===== src/rtl/ahbl_wrap4_master_if.sv =====
// Line-request/response and AHB-Lite master signals of ahbl_wrap4_master.
// The master modport is the initiator's view; the slave modport is the
// requester/bus-slave environment's view.
interface ahbl_wrap4_master_if #(
  parameter int W_HADDR = 32,
  parameter int W_HDATA = 32
);
  logic               req_valid;
  logic               req_ready;
  logic               req_write;
  logic [W_HADDR-1:0] req_addr;
  logic [127:0]       req_wdata;
  logic               rsp_valid;
  logic [127:0]       rsp_rdata;
  logic               rsp_err;

  logic [W_HADDR-1:0] ahblm_haddr;
  logic               ahblm_hwrite;
  logic [1:0]         ahblm_htrans;
  logic [2:0]         ahblm_hsize;
  logic [2:0]         ahblm_hburst;
  logic [3:0]         ahblm_hprot;
  logic               ahblm_hmastlock;
  logic [W_HDATA-1:0] ahblm_hwdata;
  logic               ahblm_hready;
  logic               ahblm_hresp;
  logic [W_HDATA-1:0] ahblm_hrdata;

  modport master (
    input  req_valid, req_write, req_addr, req_wdata,
    input  ahblm_hready, ahblm_hresp, ahblm_hrdata,
    output req_ready, rsp_valid, rsp_rdata, rsp_err,
    output ahblm_haddr, ahblm_hwrite, ahblm_htrans, ahblm_hsize,
    output ahblm_hburst, ahblm_hprot, ahblm_hmastlock, ahblm_hwdata
  );

  modport slave (
    output req_valid, req_write, req_addr, req_wdata,
    output ahblm_hready, ahblm_hresp, ahblm_hrdata,
    input  req_ready, rsp_valid, rsp_rdata, rsp_err,
    input  ahblm_haddr, ahblm_hwrite, ahblm_htrans, ahblm_hsize,
    input  ahblm_hburst, ahblm_hprot, ahblm_hmastlock, ahblm_hwdata
  );
endinterface


===== src/rtl/ahbl_wrap4_master.sv =====
// AHB-Lite initiator: one 128-bit line request becomes a single WRAP4 burst of
// 32-bit words, critical word first, with one response pulse per request.
module ahbl_wrap4_master #(
  parameter int W_HADDR = 32,
  parameter int W_HDATA = 32
) (
  input  logic                clk,
  input  logic                rst_n,
  ahbl_wrap4_master_if.master bus
);

  if (W_HDATA != 32) begin : g_bad_hdata
    $error("ahbl_wrap4_master supports W_HDATA == 32 only");
  end

  localparam logic [2:0] S_IDLE  = 3'd0;
  localparam logic [2:0] S_BURST = 3'd1;
  localparam logic [2:0] S_DRAIN = 3'd2;
  localparam logic [2:0] S_ERR   = 3'd3;
  localparam logic [2:0] S_RESP  = 3'd4;

  localparam logic [1:0] HT_IDLE = 2'b00;
  localparam logic [1:0] HT_NSEQ = 2'b10;
  localparam logic [1:0] HT_SEQ  = 2'b11;

  logic [2:0]         r_state;
  logic               r_write;
  logic [1:0]         r_abeat;
  logic [1:0]         r_dbeat;
  logic               r_dvld;
  logic [W_HADDR-1:0] r_haddr;
  logic [1:0]         r_htrans;
  logic               r_hwrite;
  logic [2:0]         r_hsize;
  logic [2:0]         r_hburst;
  logic [W_HDATA-1:0] r_hwdata;
  logic               r_rsp_valid;
  logic               r_rsp_err;
  logic [127:0]       r_rsp_rdata;

  logic [W_HADDR-5:0] r_line;
  logic [1:0]         r_start;
  logic [127:0]       r_wline;
  logic [127:0]       r_cap;

  logic               w_ready;
  logic               w_accept;
  logic               w_active;
  logic               w_err1;
  logic               w_dcap;
  logic [1:0]         w_alane;
  logic [1:0]         w_anext;
  logic [1:0]         w_dlane;
  logic [127:0]       w_cap_nxt;

  assign w_ready  = (r_state == S_IDLE) && rst_n;
  assign w_accept = bus.req_valid && w_ready;
  assign w_active = (r_state == S_BURST) || (r_state == S_DRAIN);
  assign w_err1   = w_active && r_dvld && bus.ahblm_hresp && !bus.ahblm_hready;
  assign w_dcap   = w_active && r_dvld && bus.ahblm_hready && !bus.ahblm_hresp;
  assign w_alane  = r_start + r_abeat;
  assign w_anext  = r_start + r_abeat + 2'd1;
  assign w_dlane  = r_start + r_dbeat;

  // Lanes are indexed by address word, so beats land rotated by the start word.
  always_comb begin
    w_cap_nxt = r_cap;
    if (w_dcap) w_cap_nxt[{w_dlane, 5'd0} +: 32] = bus.ahblm_hrdata;
  end

  always_ff @(posedge clk) begin
    if (w_accept) begin
      r_line  <= bus.req_addr[W_HADDR-1:4];
      r_start <= bus.req_addr[3:2];
      r_wline <= bus.req_wdata;
      r_cap   <= '0;
    end else begin
      r_cap   <= w_cap_nxt;
    end
  end

  always_ff @(posedge clk or negedge rst_n) begin
    if (!rst_n) begin
      r_state     <= S_IDLE;
      r_write     <= 1'b0;
      r_abeat     <= 2'd0;
      r_dbeat     <= 2'd0;
      r_dvld      <= 1'b0;
      r_haddr     <= '0;
      r_htrans    <= HT_IDLE;
      r_hwrite    <= 1'b0;
      r_hsize     <= 3'b000;
      r_hburst    <= 3'b000;
      r_hwdata    <= '0;
      r_rsp_valid <= 1'b0;
      r_rsp_err   <= 1'b0;
      r_rsp_rdata <= '0;
    end else begin
      case (r_state)
        S_IDLE: begin
          if (w_accept) begin
            r_state  <= S_BURST;
            r_write  <= bus.req_write;
            r_abeat  <= 2'd0;
            r_dvld   <= 1'b0;
            r_haddr  <= bus.req_addr & {{(W_HADDR-2){1'b1}}, 2'b00};
            r_htrans <= HT_NSEQ;
            r_hwrite <= bus.req_write;
            r_hsize  <= 3'b010;
            r_hburst <= 3'b010;
          end
        end
        S_BURST, S_DRAIN: begin
          // First ERROR cycle: drop to IDLE so the remaining beats are cancelled.
          if (w_err1) begin
            r_state  <= S_ERR;
            r_htrans <= HT_IDLE;
          end else if (bus.ahblm_hready) begin
            if (r_state == S_BURST) begin
              r_dvld   <= 1'b1;
              r_dbeat  <= r_abeat;
              r_hwdata <= r_wline[{w_alane, 5'd0} +: 32];
              if (r_abeat == 2'd3) begin
                r_state  <= S_DRAIN;
                r_htrans <= HT_IDLE;
              end else begin
                r_abeat  <= r_abeat + 2'd1;
                r_haddr  <= {r_line, w_anext, 2'b00};
                r_htrans <= HT_SEQ;
              end
            end else begin
              r_dvld      <= 1'b0;
              r_state     <= S_RESP;
              r_rsp_valid <= 1'b1;
              r_rsp_err   <= 1'b0;
              if (!r_write) r_rsp_rdata <= w_cap_nxt;
            end
          end
        end
        S_ERR: begin
          if (bus.ahblm_hready && bus.ahblm_hresp) begin
            r_dvld      <= 1'b0;
            r_state     <= S_RESP;
            r_rsp_valid <= 1'b1;
            r_rsp_err   <= 1'b1;
            if (!r_write) r_rsp_rdata <= r_cap;
          end
        end
        S_RESP: begin
          r_state     <= S_IDLE;
          r_rsp_valid <= 1'b0;
          r_rsp_err   <= 1'b0;
        end
        default: r_state <= S_IDLE;
      endcase
    end
  end

  assign bus.req_ready       = w_ready;
  assign bus.rsp_valid       = r_rsp_valid;
  assign bus.rsp_err         = r_rsp_err;
  assign bus.rsp_rdata       = r_rsp_rdata;
  assign bus.ahblm_haddr     = r_haddr;
  assign bus.ahblm_hwrite    = r_hwrite;
  assign bus.ahblm_htrans    = r_htrans;
  assign bus.ahblm_hsize     = r_hsize;
  assign bus.ahblm_hburst    = r_hburst;
  assign bus.ahblm_hprot     = 4'b0011;
  assign bus.ahblm_hmastlock = 1'b0;
  assign bus.ahblm_hwdata    = r_hwdata;

endmodule


===== src/flat_wrapper.sv =====
// flat-port wrapper written by rule: the top's interface ports become plain ports
module ahbl_wrap4_master_flat 
#(
  parameter int W_HADDR = 32,
  parameter int W_HDATA = 32
)
  (clk, rst_n, bus_req_valid, bus_req_write, bus_req_addr, bus_req_wdata, bus_ahblm_hready, bus_ahblm_hresp, bus_ahblm_hrdata, bus_req_ready, bus_rsp_valid, bus_rsp_rdata, bus_rsp_err, bus_ahblm_haddr, bus_ahblm_hwrite, bus_ahblm_htrans, bus_ahblm_hsize, bus_ahblm_hburst, bus_ahblm_hprot, bus_ahblm_hmastlock, bus_ahblm_hwdata);
  ahbl_wrap4_master_if #(.W_HADDR(W_HADDR), .W_HDATA(W_HDATA)) bus_i ();
  input  logic clk;
  input  logic rst_n;
  input wire logic [$bits(bus_i.req_valid)-1:0] bus_req_valid;
  input wire logic [$bits(bus_i.req_write)-1:0] bus_req_write;
  input wire logic [$bits(bus_i.req_addr)-1:0] bus_req_addr;
  input wire logic [$bits(bus_i.req_wdata)-1:0] bus_req_wdata;
  input wire logic [$bits(bus_i.ahblm_hready)-1:0] bus_ahblm_hready;
  input wire logic [$bits(bus_i.ahblm_hresp)-1:0] bus_ahblm_hresp;
  input wire logic [$bits(bus_i.ahblm_hrdata)-1:0] bus_ahblm_hrdata;
  output wire logic [$bits(bus_i.req_ready)-1:0] bus_req_ready;
  output wire logic [$bits(bus_i.rsp_valid)-1:0] bus_rsp_valid;
  output wire logic [$bits(bus_i.rsp_rdata)-1:0] bus_rsp_rdata;
  output wire logic [$bits(bus_i.rsp_err)-1:0] bus_rsp_err;
  output wire logic [$bits(bus_i.ahblm_haddr)-1:0] bus_ahblm_haddr;
  output wire logic [$bits(bus_i.ahblm_hwrite)-1:0] bus_ahblm_hwrite;
  output wire logic [$bits(bus_i.ahblm_htrans)-1:0] bus_ahblm_htrans;
  output wire logic [$bits(bus_i.ahblm_hsize)-1:0] bus_ahblm_hsize;
  output wire logic [$bits(bus_i.ahblm_hburst)-1:0] bus_ahblm_hburst;
  output wire logic [$bits(bus_i.ahblm_hprot)-1:0] bus_ahblm_hprot;
  output wire logic [$bits(bus_i.ahblm_hmastlock)-1:0] bus_ahblm_hmastlock;
  output wire logic [$bits(bus_i.ahblm_hwdata)-1:0] bus_ahblm_hwdata;
  assign bus_i.req_valid = bus_req_valid;
  assign bus_i.req_write = bus_req_write;
  assign bus_i.req_addr = bus_req_addr;
  assign bus_i.req_wdata = bus_req_wdata;
  assign bus_i.ahblm_hready = bus_ahblm_hready;
  assign bus_i.ahblm_hresp = bus_ahblm_hresp;
  assign bus_i.ahblm_hrdata = bus_ahblm_hrdata;
  assign bus_req_ready = bus_i.req_ready;
  assign bus_rsp_valid = bus_i.rsp_valid;
  assign bus_rsp_rdata = bus_i.rsp_rdata;
  assign bus_rsp_err = bus_i.rsp_err;
  assign bus_ahblm_haddr = bus_i.ahblm_haddr;
  assign bus_ahblm_hwrite = bus_i.ahblm_hwrite;
  assign bus_ahblm_htrans = bus_i.ahblm_htrans;
  assign bus_ahblm_hsize = bus_i.ahblm_hsize;
  assign bus_ahblm_hburst = bus_i.ahblm_hburst;
  assign bus_ahblm_hprot = bus_i.ahblm_hprot;
  assign bus_ahblm_hmastlock = bus_i.ahblm_hmastlock;
  assign bus_ahblm_hwdata = bus_i.ahblm_hwdata;
  ahbl_wrap4_master #(.W_HADDR(W_HADDR), .W_HDATA(W_HDATA)) u_core (.clk(clk), .rst_n(rst_n), .bus(bus_i));
endmodule

===== config.mk =====
export PLATFORM = ihp-sg13g2
export DESIGN_NAME = ahbl_wrap4_master_flat
export DESIGN_NICKNAME = d
export VERILOG_FILES = /design/src/rtl/ahbl_wrap4_master_if.sv /design/src/rtl/ahbl_wrap4_master.sv /design/src/flat_wrapper.sv
export SDC_FILE = /design/constraint.sdc
export NUM_CORES = 1
export LEC_CHECK = 0
export ABC_AREA = 0
export BUFFER_PORTS_ARGS = -buffer_cell sg13g2_buf_2
export CORE_MARGIN = 20
export CORE_UTILIZATION = 51
export CTS_BUF_LIST = sg13g2_buf_8
export CTS_CLUSTER_SIZE = 4
export DETAILED_ROUTE_END_ITERATION = 10
export PLACE_DENSITY_LB_ADDON = 0.08
export SYNTH_ARGS = -nofsm -noshare
export SYNTH_HDL_FRONTEND = slang
export SYNTH_SLANG_ARGS = --single-unit

===== constraint.sdc =====
create_clock -name clk -period 1.3 [get_ports clk]
set_input_delay 0.065 -clock clk [delete_from_list [all_inputs] [get_ports clk]]
set_output_delay 0.065 -clock clk [all_outputs]
set_load 0.05 [all_outputs]

==> qor.txt, run 1 <==
Post-place setup slack: -0.106 ns
Least-Margin Pin Slew: 0.260 ns
Clk root buf: buf_8
Vias in the first global route: 16900
Slew HR: 89.6%
DRT Pass-1 Iters: 5
CTS tree: built
Power per cell area: 1290 nW/um2
H-tree levels: 5
Grt total ovfl: 0
Pins over their fanout limit: 1
Fin. Hold Viols: 2
Die W: 313 um
Unique masters post-synth: 30
Final HPWL DP: 63400 um
R2r endpoint: u_core.bus.rsp_rdata[124]
Max_cap viols: 0
Routed Antenna Nets: 0
Die height: 313 um
Critical path endpoint category: register
Via/cell ratio: 5.48
Starting Density: 51.9%
Clock latency on the worst-skew pair: 0.41 ns
Synth Cell Area: 37900 um2
# setup viols final: 4
Post-synth top area cell: dfrbpq_1
CP max stage delay: 0.21 ns
Routed wire per std cell: 30.6 um
Worst IR drop on VDD: 34000 uV
Sequential area share after synthesis: 63.4%
Metal3 WL post-DR: 38000 um
Cell area after layout: 53700 um2
Sw Ratio: 26.7%
Share of layout cells above drive strength 1: 27.0%
Clk network pwr share: 21.6%
Final net count: 3031
Cells on worst reg2reg path: 8
Compound-cell area share of the yosys netlist: 3.37%
Hold WC Path Type: in2reg
Crit Path Max Fanout: 8
Fmax achieved: 762 MHz
WP data required: 1.59 ns
Internal Pwr Total: 50.7 mW
Leakage power: 1720 nW
Synth area leaders: dfrbpq_1 (63%), mux2_1 (20%), and2_1 (3.1%), nor2_1 (2.1%), a22oi_1 (1.6%)
Worst setup path category: reg2reg
Setup ws final: -0.0128 ns
Worst Hold Depth: 3
Residual DRC: 0
Final min period: 1.31 ns
DIE AREA: 97700 um2
IO buf count: 393
GRT Util Overall: 11.3%
Ant diodes: 0
FF+latch count, synth: 490
RSZ-0062 raised after global routing: yes
Max Slew Vio Count: 0
Proportion of netlist area held by the largest area contributor: 63.4%
Syn_area_per_cell: 23.2 um2
CP top delay family: buffers and inverters
DR WL Metal4: 1430 um
Final period util: 101%
Routed WL: 86900 um
Min-delay src: bus_ahblm_hrdata[10]
Global-route wire length before repair: 129000 um
Worst setup SP type: register
Clock Tree Buf Depth: 4
Worst EP arrival: 1.60 ns
Simple-Gate Fraction of Synth Area: 10.2%
Status: finished with violations
Layout area overhead: 41.8%
CTS sink cnt: 490
Min-Delay Endpoint: u_core.r_cap[106]
Routability Congestion: 0.577
Post-route setup TNS: -0.0245 ns
Row Count: 71
Vias: 15500
Metal2 wire length: 47500 um
CTS Buf Count: 172
Combinational power share: 31.8%
Worst flop-to-flop path startpoint: u_core.r_start[1]
Min Hold Slack: -0.00857 ns
Gate Count Post-Synth: 1631
Initial antenna violation count: 0
FF-to-FF setup slack: -0.01 ns
Switching power: 18.5 mW
Pin count of the biggest net entering global routing: 17
Post-synthesis xor/xnor area fraction: 0.307%
Mux share of post-synthesis cell area: 19.6%
CP Cell Sequence: xor2_1 -> buf_1 -> buf_2 -> nand2_2 -> buf_8 -> buf_2 -> mux2_1 -> mux2_1
Iteration-0 DRC Markers: 622
Core region area: 73000 um2
Buf/Inv on CP: 4
Failing checks: negative hold slack, max-fanout violations, negative setup slack
Worst path depth: 8
Clock transition at the registers of the reported paths: 0.02 ns
# IOs: 407
Main combinational cell family by area after synthesis: multiplexers
Clock Skew: 0.0128 ns
Critical path's slowest cell: dfrbpq_2
Synth warn: 1
Well Taps: 0
Final Power: 69.2 mW
Reg power frac: 46.6%
DP Area: 45300 um2
[cell usage in the layout (no fill, tap or decap), types with 4 or more instances in the layout]
cell             n
dfrbpq_1       484
buf_2          455
mux2_1         408
tiehi          288
buf_8          240
dlygate4sd3_1  190
and2_1         129
buf_1          114
nor2_1         110
nand2_1         71
nand3_1         59
or2_1           58
a21oi_1         57
a22oi_1         55
buf_4           25
buf_16          15
o21ai_1         11
nand2_2         11
tielo            9
nor3_1           7
dfrbpq_2         6
xor2_1           5
inv_1            4
[power by group through the flow]
stage	clock network, mW	registers, mW	logic, mW
global placement	0	32.2	19.7
global route	15.7	32.8	23.5
detailed placement	0	32.4	20.0
floorplan	0	35.7	9.95
CTS	15.0	32.3	20.6
finish	14.9	32.3	22.0
[worst max path at each step]
stage                                 start                           to  slack, ns
after floorplan           u_core.r_start[1]  u_core.bus.ahblm_hwdata[10]       0.04
after global placement    u_core.r_state[2]           u_core.r_wline[89]      -0.12
after detailed placement  u_core.r_state[2]           u_core.r_wline[90]      -0.11
after CTS                     u_core.r_dvld    u_core.bus.rsp_rdata[106]    -0.0005
after global routing          u_core.r_dvld    u_core.bus.rsp_rdata[124]      -0.11
final                     u_core.r_start[1]    u_core.bus.rsp_rdata[124]      -0.01
[cell type report]
| type | instances | area, um2 |
|---|---|---|
| Multi-Input combinational cell | 1006 | 12800 |
| Clock buffer | 177 | 4170 |
| Inverter | 4 | 21.8 |
| Clock inverter | 1 | 7.26 |
| Timing Repair Buffer | 862 | 10600 |
| Tie cell | 297 | 2160 |
| Sequential cell | 490 | 24000 |
| Fill cell | 2913 | 19300 |
[metal layers]
layer / track usage [%] / part of all wire [%] / up-vias
Metal4: 0.196 / 1.6 / 0
Metal2: 28.3 / 55 / 7209
Metal3: 18.0 / 44 / 202
Metal5: 0 / 0 / -
Metal1: - / - / 8134
[cell usage after synthesis]
master    instances
nor3_2            1
nor2b_1           3
buf_8             2
nand2_1          80
a22oi_1          55
buf_1            57
nor2_2            1
nand3_1          59
nor4_2            1
a21oi_1          58
buf_4            12
xnor2_1           3
dfrbpq_1        490
nand2_2           2
or2_1            58
nor4_1            1
tiehi             1
and2_1          130
nand2b_1          2
o21ai_1          11
inv_1             4
nand3b_1          2
nor3_1            9
tielo             1
a221oi_1          1
a21o_1            3
xor2_1            5
buf_2            58
mux2_1          409
nor2_1          112
[flip-flops by register name, summed over array words and instances (netlist names), 2 cells and up]
| register | cells |
|---|---|
| u_core.bus.ahblm_haddr | 30 |
| u_core.bus.ahblm_htrans | 2 |
| u_core.bus.ahblm_hwdata | 32 |
| u_core.bus.rsp_rdata | 128 |
| u_core.r_abeat | 2 |
| u_core.r_cap | 128 |
| u_core.r_dbeat | 2 |
| u_core.r_line | 28 |
| u_core.r_start | 2 |
| u_core.r_state | 3 |
| u_core.r_wline | 128 |
[kinds of logic after synthesis]
kind of cell	Yosys count
simple gates	461
xor+xnor	8
flops	490
other cells	2
compound gates	128
mux	409
buf+inv	133
[worst register-to-register path: cells and delay by family (launching register included)]
kind / cells / stage delay (ns)
simple gates: 1 / 0.11
flops: 1 / 0.21
buf+inv: 4 / 0.46
xor+xnor: 1 / 0.17
mux: 2 / 0.24
[per-stage QoR]
| step | std cells | utilization (%) |
|---|---|---|
| 2_1_floorplan | 1926 | - |
| 3_3_place_gp | 2443 | 62.0 |
| 3_5_place_dp | 2443 | 62.0 |
| 4_1_cts | 2818 | 72.2 |
| 5_1_grt | 2837 | 73.6 |
| 6_report | 2837 | 73.6 |
[repair_timing]
action                                  4_1_cts  5_1_grt
endpoints found under the hold margin       348        9
pin swaps                                     4      116
hold buffers                                189        1
resized for setup                            28      111
setup buffers                                 8       18
endpoints found under the setup margin      268      354
Power figures use the tool's default switching activity.
==> inputs of run 2 (changes only) <==
--- a/config.mk
+++ b/config.mk
@@ -5,10 +5,10 @@
 export SDC_FILE = /design/constraint.sdc
 export NUM_CORES = 1
 export LEC_CHECK = 0
-export ABC_AREA = 0
+export ABC_AREA = 1
 export BUFFER_PORTS_ARGS = -buffer_cell sg13g2_buf_2
 export CORE_MARGIN = 20
-export CORE_UTILIZATION = 51
+export CORE_UTILIZATION = 52
 export CTS_BUF_LIST = sg13g2_buf_8
 export CTS_CLUSTER_SIZE = 4
 export DETAILED_ROUTE_END_ITERATION = 10
==> qor.txt, run 2 <==
Die W: 319 um (+1.9%)
Starting Density: 53.3% (+1.4 points)
Residual DRC: 0 (unchanged)
Syn_area_per_cell: 17.2 um2 (-26%)
Leakage power: 1690 nW (-1.7%)
Well Taps: 0 (unchanged)
Worst IR drop on VDD: 27900 uV (-18%)
CP top delay family: buffers and inverters
Clock latency on the worst-skew pair: 0.41 ns (about the same)
Unique masters post-synth: 32 (+6.7%)
Critical path endpoint category: register
Grt total ovfl: 0 (unchanged)
Setup ws final: -0.107 ns (-0.0940 ns)
Clk root buf: buf_8
Routed Antenna Nets: 0 (unchanged)
DRT Pass-1 Iters: 5 (unchanged)
Worst EP arrival: 1.66 ns (+0.06 ns)
Post-synthesis xor/xnor area fraction: 0.216% (-0.091 points)
Share of layout cells above drive strength 1: 27.7% (+0.70 points)
Clock Tree Buf Depth: 4 (unchanged)
Iteration-0 DRC Markers: 1133 (+82%)
Post-synth top cells: dfrbpq_1 (490), nand2_1 (350), nor2_1 (286), a21oi_1 (275), inv_1 (192)
Worst setup path category: reg2reg
FF+latch count, synth: 490 (unchanged)
Synth warn: 1 (unchanged)
GRT Util Overall: 11.8% (+0.48 points)
Synth area leaders: dfrbpq_1 (59%), nand2_1 (6.3%), a21oi_1 (6.2%), nor2_1 (5.1%), nand3_1 (4.0%)
Clock transition at the registers of the reported paths: 0.02 ns (about the same)
Most frequent cells in the layout: dfrbpq_1 (484), buf_2 (464), tiehi (288)
CTS Buf Count: 172 (unchanged)
Final net count: 3804 (+26%)
Routed WL: 96500 um (+11%)
Post-place setup slack: -0.285 ns (-0.179 ns)
Via/cell ratio: 5.49 (+0.25%)
Pin count of the biggest net entering global routing: 17 (unchanged)
Status: finished with violations
Simple-Gate Fraction of Synth Area: 21.0% (+11 points)
Fin. Hold Viols: 0 (-2)
Crit Path Max Fanout: 8 (unchanged)
Synth Cell Area: 40400 um2 (+6.5%)
Routability Congestion: 0.571 (-1.0%)
Clock Skew: 0.00834 ns (-0.00448 ns)
Ant diodes: 0 (unchanged)
CTS sink cnt: 490 (unchanged)
H-tree levels: 5 (unchanged)
Global-route wire length before repair: 143000 um (+11%)
Sequential area share after synthesis: 59.5% (-3.9 points)
Power per cell area: 1180 nW/um2 (-8.0%)
Final HPWL DP: 68800 um (+8.5%)
Final period util: 108% (+7.2 points)
Vias in the first global route: 20100 (+19%)
Proportion of netlist area held by the largest area contributor: 59.5% (-3.9 points)
Layout Utilization: 76.0% (+2.4 points)
Metal3 WL post-DR: 40400 um (+6.3%)
Final min period: 1.41 ns (+0.0940 ns)
Critical path's slowest cell: dfrbpq_2
Most numerous cell in the Yosys netlist: dfrbpq_1
Post-synth top area cell: dfrbpq_1
Worst setup SP type: register
Layout area overhead: 42.7%
Slew HR: 89.5% (-0.15 points)
# setup viols final: 99 (+95)
Compound-cell area share of the yosys netlist: 9.72% (+6.4 points)
Initial antenna violation count: 0 (unchanged)
Mux share of post-synthesis cell area: 0.584% (-19 points)
WP data required: 1.55 ns (-0.04 ns)
Fmax achieved: 711 MHz (-6.7%)
Vias: 19800 (+28%)
CP Cell Sequence: inv_4 -> nor3_2 -> nor2_2 -> buf_1 -> nor2_2 -> nand2_2 -> buf_8 -> buf_16 -> buf_16 -> o21ai_1 -> a21oi_1
DR WL Metal4: 3920 um (+170%)
CTS tree: built
Row Count: 72 (+1.4%)
Die height: 319 um (+1.9%)
Gate Count Post-Synth: 2345 (+44%)
Failing checks: max-fanout violations, negative setup slack
RSZ-0062 raised after global routing: yes
Pins over their fanout limit: 1 (unchanged)
Main combinational cell family by area after synthesis: simple AND/OR/NAND/NOR gates
Most common cell after layout, fill and taps aside: dfrbpq_1
Max Slew Vio Count: 0 (unchanged)
Buf/Inv on CP: 5 (+1)
IO buf count: 393 (unchanged)
Metal2 wire length: 52100 um (+9.8%)
# IOs: 407 (unchanged)
Routed wire per std cell: 26.7 um (-13%)
Hold WC Path Type: in2reg
CP max stage delay: 0.22 ns (about the same)
Max_cap viols: 0 (unchanged)
DIE AREA: 102000 um2 (+3.9%)
Least-Margin Pin Slew: 0.264 ns (+0.00381 ns)
Core region area: 75800 um2 (+3.7%)
Main flop type after synthesis: dfrbpq_1
-- run 2: changes by cell type after synthesis, sizes merged, moves of 49 or more --
cell | previous run | this run
and2 | 130 | 0
nand3 | 59 | 178
nand2 | 82 | 352
o21ai | 11 | 155
a21oi | 58 | 275
buf | 129 | 178
nor2 | 113 | 289
and3 | 0 | 64
a22oi | 55 | 1
or2 | 58 | 1
inv | 4 | 198
mux2 | 409 | 13
nand2b | 2 | 132
-- run 2: what timing repair did --
| action | 4_1_cts | 5_1_grt |
|---|---|---|
| setup buffers | 14 | 30 |
| setup endpoints to repair | 343 | 458 |
| hold endpoints to repair | 328 | 4 |
| resized for setup | 84 | 320 |
| hold buffers | 191 | 1 |
| pin swaps | 24 | 82 |
-- run 2: area by class of cell --
cell class	count	area, um2
repair buffers	970	12800
clock inverters	1	7.26
fillers	3026	18200
multi-input cells	1477	13300
inverters	198	1120
tie cells	297	2160
clock buffers	177	4170
flip-flops and latches	490	24000
-- run 2: metrics by stage --
step | std cells | total power [mW] | area (um2) | setup TNS, ns | hold WS (ns)
finish | 3610 | 68.2 | 57600 | -3.44 | 0.128
global route | 3610 | 71.2 | 57600 | -23.80 | 0.0942
CTS | 3586 | 66.2 | 55500 | -0.181 | -0.0772
detailed placement | 3203 | 50.3 | 47400 | -14.30 | 0.242
global placement | 3201 | 49.8 | 47300 | -1.87 | 0.240
floorplan | 2640 | 43.8 | 42500 | 0 | 0.162
-- run 2: kinds of logic (layout without fill, tap and decap cells) --
| group | count (synthesis) | count (layout) |
|---|---|---|
| AO/OA/AOI/OAI | 432 | 432 |
| XOR/XNOR | 6 | 6 |
| buffers and inverters | 376 | 1346 |
| flip-flops | 490 | 490 |
| multiplexers | 13 | 13 |
| other | 2 | 297 |
| AND/OR/NAND/NOR | 1026 | 1026 |
-- run 2: routing by layer --
layer / track usage, % / up-vias / part of all wire (%)
Metal1: - / 10200 / -
Metal2: 29.7 / 9099 / 54
Metal3: 18.3 / 529 / 42
Metal4: 0.426 / 8 / 4.1
Metal5: 0 / - / 0.032
-- run 2: worst register-to-register path, stage by stage, from the launching register on --
cell	delay [ns]
dfrbpq_2	0.22
inv_4	0.04
nor3_2	0.10
nor2_2	0.08
buf_1	0.08
nor2_2	0.07
nand2_2	0.08
buf_8	0.11
buf_16	0.09
buf_16	0.07
o21ai_1	0.18
a21oi_1	0.14
-- run 2: power by group --
part	internal [mW]	switching, mW
logic	9.07	13.5
clock network	9.97	4.96
registers	28.9	1.82
-- run 2: worst paths after layout --
path | start | end | slack (ns) | cells past startpoint
setup / recovery | u_core.r_state[1] | u_core.bus.rsp_rdata[47] | -0.11 | 11
hold / removal | bus_ahblm_hready | u_core.r_state[2] | 0.13 | 6
setup reg to reg | u_core.r_state[1] | u_core.bus.rsp_rdata[47] | -0.11 | 11
hold reg to reg | u_core.bus.rsp_rdata[6] | u_core.bus.rsp_rdata[6] | 0.28 | 2
max in group asynchronous | rst_n | u_core.bus.ahblm_hwdata[15] | 0.58 | 5
min in group asynchronous | rst_n | u_core.bus.rsp_rdata[29] | 0.17 | 3
